[src/rtl/seq_detect_param.sv]
// Parameterised serial pattern detector with a Mealy match flag, its registered
// copy, and a saturating match counter. Overlap mode is selectable at run time.
module seq_detect_param #(
  parameter int             N       = 3,       // pattern length, legal range 2..16
  parameter logic [N-1:0]   PATTERN = 3'b101,  // bit N-1 oldest, bit 0 newest
  parameter int             CNT_W   = 8
) (
  input  logic             clk,
  input  logic             reset,
  input  logic             en,
  input  logic             x,
  input  logic             overlap,
  input  logic             clr_cnt,
  output logic             z,
  output logic             z_q,
  output logic [CNT_W-1:0] match_cnt
);

  localparam int             FW       = $clog2(N);
  localparam logic [FW-1:0]  FILL_MAX = FW'(N - 1);

  logic [N-2:0]     hist, hist_nxt;
  logic [FW-1:0]    fill, fill_nxt;
  logic [CNT_W-1:0] cnt_nxt;
  logic [N-1:0]     win;
  logic             match;

  // Candidate window: stored history plus the bit arriving this cycle.
  assign win = {hist, x};

  always_ff @(posedge clk) begin
    if (!reset) begin
      hist      <= '0;
      fill      <= '0;
      z_q       <= 1'b0;
      match_cnt <= '0;
    end else begin
      hist      <= hist_nxt;
      fill      <= fill_nxt;
      z_q       <= z;
      match_cnt <= cnt_nxt;
    end
  end

  always_comb begin
    hist_nxt = hist;
    fill_nxt = fill;
    cnt_nxt  = match_cnt;
    if (en) begin
      hist_nxt = win[N-2:0];
      // Non-overlap restarts the window; otherwise fill climbs and parks at N-1.
      if (match && !overlap)
        fill_nxt = '0;
      else if (fill != FILL_MAX)
        fill_nxt = fill + FW'(1);
      // Clear is an accepted-cycle action and wins over a coincident match.
      if (clr_cnt)
        cnt_nxt = '0;
      else if (match && (match_cnt != {CNT_W{1'b1}}))
        cnt_nxt = match_cnt + CNT_W'(1);
    end
  end

  always_comb begin
    match = en && reset && (fill == FILL_MAX) && (win == PATTERN);
    z     = match;
  end

endmodule

[config.mk]
export PLATFORM = ihp-sg13g2
export DESIGN_NAME = seq_detect_param
export DESIGN_NICKNAME = d
export VERILOG_FILES = /design/src/rtl/seq_detect_param.sv
export SDC_FILE = /design/constraint.sdc
export NUM_CORES = 1
export LEC_CHECK = 0
export BUFFER_PORTS_ARGS = -buffer_cell sg13g2_buf_2
export CELL_PAD_IN_SITES_DETAIL_PLACEMENT = 0
export CELL_PAD_IN_SITES_GLOBAL_PLACEMENT = 2
export CORE_AREA = 18 18 81 84
export DETAILED_ROUTE_END_ITERATION = 10
export DIE_AREA = 0 0 99 102
export PLACE_DENSITY = 0.81
export SLEW_MARGIN = 30
export SYNTH_ARGS = -nofsm -noshare
export SYNTH_HDL_FRONTEND = slang
export SYNTH_SLANG_ARGS = --single-unit
[constraint.sdc]
create_clock -name clk -period 4.1 [get_ports clk]
set_clock_uncertainty 0.15 [all_clocks]
set_input_delay 1.23 -clock clk [delete_from_list [all_inputs] [get_ports clk]]
set_output_delay 1.23 -clock clk [all_outputs]
set_load 0.005 [all_outputs]
==> impl_metrics.csv, run 1 <==
group,metric,value,unit
power,combPwrFrac,4.5,%
sta,maxClockFrequency,0.320,GHz
sta,post-route-period-util,76.2,%
sta,setup_repair_after_global_routing_missed_its_margin,"no",
routing,drt-wirelength-per-cell,21.1,µm
sta,finalSetupViolCount,0,
die,cell_rows,17,
placement,routabilityCongestion,0.455,
routing,drtAntennaViolNets,0,
global_route,grt_antenna_before_repair,0,
yosys,synth_warnings,1,
clock_network,h-tree-depth,1,
global_route,grt_pass1_wl,3.82,mm
critical_path,class_of_the_most_critical_setup_path,"input pin to output port",
sta,setup_tns,0,ns
critical_path,cp.buffers_inverters,2,
clock_network,worst_setup_hold_path_clk_slew,0.08,ns
critical_path,setup.worst_path.end_class,"output port",
placement,placement.io_buffers,15,
yosys,synthesis.instances,79,
placement,hpwl,1.83,mm
power,total_power,227,µW
clock_network,ctsRootBufferMaster,"sg13g2_buf_2",
critical_path,critPathSlowestCell,"sg13g2_and4_1",
die,taps,0,
critical_path,crit_required,2.72,ns
layout,antenna_cells,0,
global_route,grt_start_max_net_pins,9,
layout,final_layout_size_suffix_gt1_share,20.0,%
die,die_area,10100,µm²
power,internal_power,191,µW
power,leakagePower,156,nW
layout,finalNetCount,117,
clock_network,cts_resized,0,
outcome,outcome,"complete, no violations",
yosys,ys_ff_latch,13,
routing,dr_wl_metal4,33,µm
clock_network,tritoncts,"done",
global_route,global_route.usage.total,3.47,%
yosys,post_synth_num_cell_types,23,
power,power.share.clock,19.5,%
yosys,ys_seq_area_share,50.2,%
routing,dr.first_iter.drc_count,50,
yosys,synth.cell_area,1270,µm²
die,core_box_area,4010,µm²
clock_network,numClockSinks,13,
sta,drv_slew,0,
power,power_density,149,nW/µm²
sta,max_fanout_violation_count,0,
sta,worst-slew-pin-transition,0.279,ns
routing,post-route-drc-count,0,
worst_hold_path,min-delay-path-class,"flop to flop",
sta,report.final.hold_viol_count,0,
layout,layout_stage_area_growth_over_the_synthesis_result,20.2,%
yosys,post_synth.cell_area_avg,16.1,µm²
routing,detail_route.wirelength,2.33,mm
die,vertical_extent_of_the_die,102,µm
routing,routed_via_density,5.87,
layout,nFillCells,275,
sta,post-route-min-period,3.13,ns
critical_path,setup.worst_path.start_class,"input pin",
sta,slew-limit-headroom,88.9,%
routing,wl_metal3,1.06,mm
clock_network,insertion_delay,0.18,ns
power,max-vdd-ir-drop,0.00161,V
routing,vias,646,
routing,detail_route.wirelength.metal2,1.23,mm
power,power_switching_share,16.0,%
critical_path,worstPathCellList,"buf_2 -> and4_1 -> and3_2 -> buf_2",
die,starting_density_of_the_core,31.6,%
global_route,first_global_vias,642,
critical_path,crit_top_cell,"sg13g2_buf_2",
flow_run,timing.max_cap.violations,0,
clock_network,hold_buffers,0,
die,design.portCount,16,
die,die_width,99,µm
critical_path,cp_top_family,"simple AND/OR/NAND/NOR gates",
clock_network,post_cts.repair.setup_buffers,0,
critical_path,arr_time_crit_path,1.75,ns
power,switching_power,36.4,µW
global_route,grt-ovfl-total,0,
critical_path,critical-path-max-stage-delay,0.19,ns
clock_network,cts-buffers-inserted,3,
power,power.sequential.fraction,76.0,%
routing,drtPass1Iterations,4,
clock_network,cts_max_path_bufs,2,
critical_path,critical_path_peak_fanout,4,
[sequential cells by signal, summed over array words and instances, names as in the netlist]
register	count
z_q	1
match_cnt	8
fill	2
hist	2
[worst register-to-register path, stage by stage, from the launching register on]
cell             delay [ns]
sg13g2_dfrbpq_1        0.22
sg13g2_and4_1          0.18
sg13g2_nand4_1         0.27
sg13g2_nor3_1          0.18
sg13g2_mux2_1          0.20
sg13g2_a21oi_2         0.07
[cell families (layout without fill, tap and decap cells)]
group | count (synthesis) | after routing | synth area share (%)
xor+xnor | 1 | 1 | 1.14
flops | 13 | 13 | 50.2
simple gates | 41 | 41 | 30.6
other cells | 1 | 13 | 0.572
mux | 3 | 3 | 4.29
compound gates | 13 | 13 | 10.2
buf+inv | 7 | 26 | 3.00
[worst paths after layout]
kind	from	end	slack (ns)	cells after the start
worst min register to register	hist[1]	hist[1]	0.17	2
worst max register to register	fill[1]	match_cnt[3]	2.71	5
worst max-delay path	reset	z	0.97	4
worst min-delay path	hist[1]	hist[1]	0.17	2
[power groups by stage]
stage / sequential [mW] / combinational (mW) / clock, mW
final: 0.173 / 0.0103 / 0.0443
after global placement: 0.177 / 0.0102 / 0
after detailed placement: 0.177 / 0.0102 / 0
after global routing: 0.172 / 0.0118 / 0.0532
after floorplan: 0.177 / 0.00633 / 0
after CTS: 0.172 / 0.0103 / 0.0475
[per-layer routing]
metal | up-vias | global-route usage [%] | part of all wire, %
Metal2 | 296 | 8.46 | 53
Metal3 | 12 | 5.69 | 46
Metal4 | 0 | 0 | 1.4
Metal5 | - | 0 | 0
Metal1 | 338 | - | -
[per-stage QoR]
stage	area, µm²	util, %	hold slack (ns)	cells	setup WS, ns
2_1_floorplan	1360	-	0.131	91	1.17
3_3_place_gp	1490	37.2	0.155	106	0.993
3_5_place_dp	1490	37.2	0.153	106	0.971
4_1_cts	1520	38.0	0.179	110	0.969
5_1_grt	1520	38.0	0.201	110	0.935
6_report	1520	38.0	0.169	110	0.974
[cell usage after synthesis]
library cell,instances,area (µm²)
sg13g2_or2_1,1,9.07
sg13g2_or3_1,2,25.4
sg13g2_dfrbpq_1,13,637
sg13g2_a21oi_2,1,14.5
sg13g2_and4_1,3,43.5
sg13g2_nor2_2,1,10.9
sg13g2_tiehi,1,7.26
sg13g2_xnor2_1,1,14.5
sg13g2_nand2b_1,1,9.07
sg13g2_and3_1,2,25.4
sg13g2_nor4_1,1,10.9
sg13g2_nand2_1,13,94.3
sg13g2_nor3_1,4,36.3
sg13g2_inv_1,7,38.1
sg13g2_nand4_1,3,32.7
sg13g2_mux2_1,3,54.4
sg13g2_a221oi_1,1,14.5
sg13g2_nand3_1,3,27.2
sg13g2_and2_1,1,9.07
sg13g2_and3_2,2,25.4
sg13g2_o21ai_1,2,18.1
sg13g2_a21oi_1,9,81.6
sg13g2_nor2_1,4,29.0
[cell usage in the layout, fill, tap and decap left out]
master	count
sg13g2_nor2_1	4
sg13g2_buf_2	18
sg13g2_and4_1	3
sg13g2_nand3_1	3
sg13g2_or3_1	2
sg13g2_a21oi_2	1
sg13g2_nand4_1	3
sg13g2_nor3_1	4
sg13g2_and2_1	1
sg13g2_or2_1	1
sg13g2_xnor2_1	1
sg13g2_and3_1	2
sg13g2_tiehi	13
sg13g2_mux2_1	3
sg13g2_inv_1	8
sg13g2_and3_2	2
sg13g2_a21oi_1	9
sg13g2_nand2_1	13
sg13g2_dfrbpq_1	13
sg13g2_a221oi_1	1
sg13g2_o21ai_1	2
sg13g2_nand2b_1	1
sg13g2_nor2_2	1
sg13g2_nor4_1	1
[cell type report]
class                   count  area [µm²]  share of cell area [%]
tie cells                  13        94.3                    6.19
clock buffers               3        27.2                    1.79
clock inverters             1        5.44                   0.357
flip-flops and latches     13         637                    41.8
multi-input cells          58         586                    38.5
inverters                   7        38.1                    2.50
repair buffers             15         136                    8.93
(Power assumes the default switching activity.)
==> inputs of run 2 (changes only) <==
--- a/config.mk
+++ b/config.mk
@@ -8,9 +8,8 @@
 export BUFFER_PORTS_ARGS = -buffer_cell sg13g2_buf_2
 export CELL_PAD_IN_SITES_DETAIL_PLACEMENT = 0
 export CELL_PAD_IN_SITES_GLOBAL_PLACEMENT = 2
-export CORE_AREA = 18 18 81 84
+export CORE_UTILIZATION = 31
 export DETAILED_ROUTE_END_ITERATION = 10
-export DIE_AREA = 0 0 99 102
 export PLACE_DENSITY = 0.81
 export SLEW_MARGIN = 30
 export SYNTH_ARGS = -nofsm -noshare
==> constraint.sdc (replaced) <==
create_clock -name clk -period 2.7 [get_ports clk]
set_clock_uncertainty 0.15 [all_clocks]
set_input_delay 0.81 -clock clk [delete_from_list [all_inputs] [get_ports clk]]
set_output_delay 0.81 -clock clk [all_outputs]
set_load 0.005 [all_outputs]
==> run 2 against run 1 <==
  * Count of clock-buffer cells in the layout is the same
  * First-iteration DRC count down 26%
  * Sequential power up 52%
  * Critical path depth did not move
==> impl_metrics.csv, run 2 (synthesis gave the netlist of run 1 again) <==
group,metric,value,unit
outcome,outcome,"complete, no violations",
flow_run,timing.max_cap.violations,0,
layout,antenna_cells,0,
sta,post-route-period-util,84.4,%
power,max-vdd-ir-drop,0.00153,V
critical_path,critical_path_peak_fanout,4,
critical_path,critPathSlowestCell,"sg13g2_and4_1",
layout,layout_top_registers,"match_cnt (8), fill (2), hist (2)",
global_route,grt_antenna_before_repair,0,
sta,max_fanout_violation_count,0,
layout,fin_cells,110,
power,power_density,225,nW/µm²
critical_path,arr_time_crit_path,1.32,ns
global_route,global_route.usage.total,3.65,%
critical_path,crit_required,1.74,ns
sta,report.final.hold_viol_count,0,
sta,setup_tns,0,ns
sta,setup_repair_after_global_routing_missed_its_margin,"no",
die,die_area,9790,µm²
placement,dp_cells,106,
clock_network,post_cts.repair.setup_buffers,0,
sta,finalSetupViolCount,0,
routing,dr_wl_metal4,47,µm
routing,wl_metal3,1.05,mm
layout,layout.cell_area.non_filler,1520,µm²
critical_path,setup.worst_path.start_class,"input pin",
layout,regMostFlops,"match_cnt",
global_route,grt-ovfl-total,0,
global_route,grt_pass1_wl,3.87,mm
critical_path,class_of_the_most_critical_setup_path,"input pin to output port",
critical_path,setup.worst_path.end_class,"output port",
clock_network,cts_max_path_bufs,2,
layout,mostFrequentLayoutCells,"sg13g2_buf_2, sg13g2_nand2_1, sg13g2_dfrbpq_1, sg13g2_tiehi, sg13g2_a21oi_1",
clock_network,ctsRootBufferMaster,"sg13g2_buf_2",
routing,drtPass1Iterations,4,
critical_path,critical-path-max-stage-delay,0.18,ns
layout,largest_reg_flops,8,
die,taps,0,
layout,nFillCells,254,
global_route,grt_start_max_net_pins,9,
die,cell_rows,16,
critical_path,crit_top_cell,"sg13g2_buf_2",
sta,drv_slew,0,
layout,final_common_cell,"sg13g2_buf_2",
routing,dr.first_iter.drc_count,37,
die,design.portCount,16,
clock_network,hold_buffers,0,
placement,routabilityCongestion,0.457,
power,total_power,343,µW
die,vertical_extent_of_the_die,99.0,µm
global_route,first_global_vias,651,
routing,drtAntennaViolNets,0,
sta,post-route-min-period,2.28,ns
sta,post-route-worst-setup-slack,0.420,ns
clock_network,numClockSinks,13,
worst_hold_path,min-delay-path-class,"flop to flop",
critical_path,cp.buffers_inverters,2,
clock_network,cts-buffers-inserted,3,
die,die_width,99.0,µm
layout,finalNetCount,117,
routing,top_routing_layer_used,"Metal4",
power,leakagePower,147,nW
clock_network,worst_setup_hold_path_clk_slew,0.07,ns
critical_path,cp_top_family,"simple AND/OR/NAND/NOR gates",
clock_network,cts_resized,0,
routing,post-route-drc-count,0,
die,core_box_area,3830,µm²
clock_network,h-tree-depth,1,
clock_network,tritoncts,"done",
placement,placement.io_buffers,15,
layout,layout_stage_area_growth_over_the_synthesis_result,20.2,%
clock_network,insertion_delay,0.17,ns
layout,finish.utilization,39.8,%
routing,vias,633,
sta,worst-slew-pin-transition,0.283,ns
placement,hpwl,1.87,mm
die,starting_density_of_the_core,33.1,%
routing,routed_via_density,5.75,
placement,placedInstanceArea,1490,µm²
placement,preCtsSetupSlack,0.423,ns
sta,maxClockFrequency,0.439,GHz
routing,detail_route.wirelength.metal2,1.27,mm
sta,fin_hold_ws,0.167,ns
layout,final_layout_size_suffix_gt1_share,20.0,%
critical_path,worstPathCellList,"buf_2 -> and4_1 -> and3_2 -> buf_2",
routing,detail_route.wirelength,2.37,mm
sta,slew-limit-headroom,88.7,%
routing,drt-wirelength-per-cell,21.6,µm
-- run 2: cell counts in the layout (fill, tap and decap cells not counted) --
Identical to the previous run, type by type.
-- run 2: power breakdown --
part | internal, mW | switching [mW] | total [mW]
clock network | 0.0235 | 0.0407 | 0.0644
logic | 0.00554 | 0.0105 | 0.0160
registers | 0.261 | 0.00196 | 0.263
-- run 2: cell type report --
cell class	instances	area [µm²]	area share, %
Clock buffer	3	27.2	1.79
Clock inverter	1	5.44	0.357
Inverter	7	38.1	2.50
Multi-Input combinational cell	58	586	38.5
Sequential cell	13	637	41.8
Tie cell	13	94.3	6.19
Timing Repair Buffer	15	136	8.93
-- run 2: tightest hold or removal path: stages, from the launching register on --
cell,delay (ns)
sg13g2_dfrbpq_1,0.20
sg13g2_nand2_1,0.04
sg13g2_a21oi_1,0.05
-- run 2: path summary, 6_finish.rpt --
path	from	endpoint	slack, ns	cells after the start
worst max register to register	fill[1]	match_cnt[3]	1.30	5
worst min register to register	hist[1]	hist[1]	0.17	2
worst min-delay path	hist[1]	hist[1]	0.17	2
worst max-delay path	reset	z	0.42	4
-- run 2: routing by layer --
layer   up-vias  global-route usage [%]
Metal3        6                    5.75
Metal2      290                    9.29
Metal5        -                       0
Metal1      337                       -
Metal4        0                       0
==> inputs of run 3 (changes only) <==
==> constraint.sdc (replaced) <==
create_clock -name clk -period 1.99 [get_ports clk]
set_clock_uncertainty 0.15 [all_clocks]
set_input_delay 0.597 -clock clk [delete_from_list [all_inputs] [get_ports clk]]
set_output_delay 0.597 -clock clk [all_outputs]
set_load 0.005 [all_outputs]
==> run 3 against run 2 <==
  * Critical path depth is the same
  * Wire length increased by 1.3%
  * Cell count grew 0.91%
  * Register-to-register slack lost 0.64 ns
  * Count of clock-buffer cells in the layout unchanged
  * Clock power up 33%
  * Sequential share of layout area down 0.20 points
  * Non-clock buffer count rose by 1
  * Power rose by 35%
==> impl_metrics.csv, run 3 (synthesis gave the netlist of run 1 again) <==
group,metric,value,unit
outcome,outcome,"complete, no violations",
power,power.share.clock,18.5,%
power,combPwrFrac,4.7,%
layout,antenna_cells,0,
layout,mostFrequentLayoutCells,"sg13g2_buf_2, sg13g2_nand2_1, sg13g2_dfrbpq_1, sg13g2_tiehi, sg13g2_a21oi_1",
sta,report.final.hold_viol_count,0,
layout,finalNetCount,118,
clock_network,insertion_delay,0.17,ns
layout,layout_stage_area_growth_over_the_synthesis_result,20.7,%
die,vertical_extent_of_the_die,99.0,µm
clock_network,cts-buffers-inserted,3,
sta,post-route-period-util,93.5,%
global_route,grt_pass1_wl,3.88,mm
worst_hold_path,min-delay-path-class,"flop to flop",
power,max-vdd-ir-drop,0.00202,V
critical_path,class_of_the_most_critical_setup_path,"input pin to output port",
power,power_density,303,nW/µm²
layout,regMostFlops,"match_cnt",
routing,drtAntennaViolNets,0,
critical_path,critical_path_peak_fanout,4,
critical_path,setup.worst_path.end_class,"output port",
clock_network,hold_buffers,0,
flow_run,timing.max_cap.violations,0,
power,power.sequential.fraction,76.8,%
power,total_power,464,µW
critical_path,arr_time_crit_path,1.11,ns
clock_network,numClockSinks,13,
layout,layout_top_registers,"match_cnt (8), fill (2), hist (2)",
clock_network,tritoncts,"done",
clock_network,worst_setup_hold_path_clk_slew,0.07,ns
power,power_switching_share,15.2,%
sta,post-route-min-period,1.86,ns
clock_network,cts_max_path_bufs,2,
routing,drtPass1Iterations,4,
sta,maxClockFrequency,0.537,GHz
sta,worst-slew-pin-transition,0.244,ns
die,taps,0,
sta,fin_hold_ws,0.176,ns
global_route,first_global_vias,669,
placement,hpwl,1.92,mm
sta,setup_tns,0,ns
sta,setup_repair_after_global_routing_missed_its_margin,"no",
routing,post-route-drc-count,0,
sta,slew-limit-headroom,90.3,%
sta,finalSetupViolCount,0,
routing,dr.first_iter.drc_count,31,
placement,placedInstanceArea,1500,µm²
die,die_area,9790,µm²
die,cell_rows,16,
die,die_width,99.0,µm
clock_network,cts_resized,0,
layout,layout.cell_area.non_filler,1530,µm²
critical_path,crit_required,1.24,ns
power,internal_power,394,µW
routing,drt-wirelength-per-cell,21.6,µm
power,switching_power,70.6,µW
layout,multi_input_area,586,µm²
global_route,grt-ovfl-total,0,
clock_network,h-tree-depth,1,
power,leakagePower,146,nW
layout,nFillCells,256,
critical_path,setup.worst_path.start_class,"input pin",
layout,final_common_cell,"sg13g2_buf_2",
routing,routed_via_density,5.55,
layout,final_layout_size_suffix_gt1_share,19.8,%
routing,detail_route.wirelength,2.40,mm
clock_network,post_cts.repair.setup_buffers,0,
global_route,grt_start_max_net_pins,9,
die,core_box_area,3830,µm²
placement,placement.io_buffers,15,
placement,routabilityCongestion,0.456,
clock_network,ctsRootBufferMaster,"sg13g2_buf_2",
global_route,grt_antenna_before_repair,0,
routing,vias,616,
sta,max_fanout_violation_count,0,
layout,largest_reg_flops,8,
layout,area.sequential,637,µm²
sta,drv_slew,0,
die,starting_density_of_the_core,33.1,%
global_route,global_route.usage.total,3.68,%
die,design.portCount,16,
-- run 3: layout make-up --
class	instances	area share, %
Clock inverter	1	0.355
Tie cell	13	6.16
Multi-Input combinational cell	58	38.3
Sequential cell	13	41.6
Inverter	7	2.49
Timing Repair Buffer	16	9.36
Clock buffer	3	1.78
-- run 3: worst paths after layout --
check | startpoint | end | slack (ns) | cells past startpoint
max | reset | z | 0.13 | 4
min | hist[1] | hist[1] | 0.18 | 2
max reg2reg | fill[1] | match_cnt[2] | 0.66 | 6
min reg2reg | hist[1] | hist[1] | 0.18 | 2
-- run 3: worst max-delay path, cell delays in order --
cell and delay (ns):
sg13g2_buf_2 0.07, sg13g2_and4_1 0.18, sg13g2_and3_2 0.18, sg13g2_buf_2 0.09
-- run 3: per-stage QoR --
step	setup slack [ns]	std cells	utilization, %
after floorplan	0.323	91	-
after global placement	0.146	107	39.1
after detailed placement	0.131	107	39.1
after CTS	0.130	111	40.0
after global routing	0.0936	111	40.0
final	0.129	111	40.0
-- run 3: power by group through the flow --
stage	Combinational (mW)	Sequential [mW]	Clock, mW
after detailed placement	0.0212	0.365	0
after global placement	0.0214	0.365	0
after global routing	0.0251	0.355	0.105
after floorplan	0.0130	0.364	0
final	0.0217	0.357	0.0859
after CTS	0.0213	0.356	0.0925
-- run 3: routing by layer --
metal	share of wire, %	routed length (µm)	vias up	global-route usage [%]
Metal3	45	1090	3	6.09
Metal4	0.50	12	0	0
Metal5	0	0	-	0
Metal2	54	1300	276	8.98
Metal1	-	-	337	-
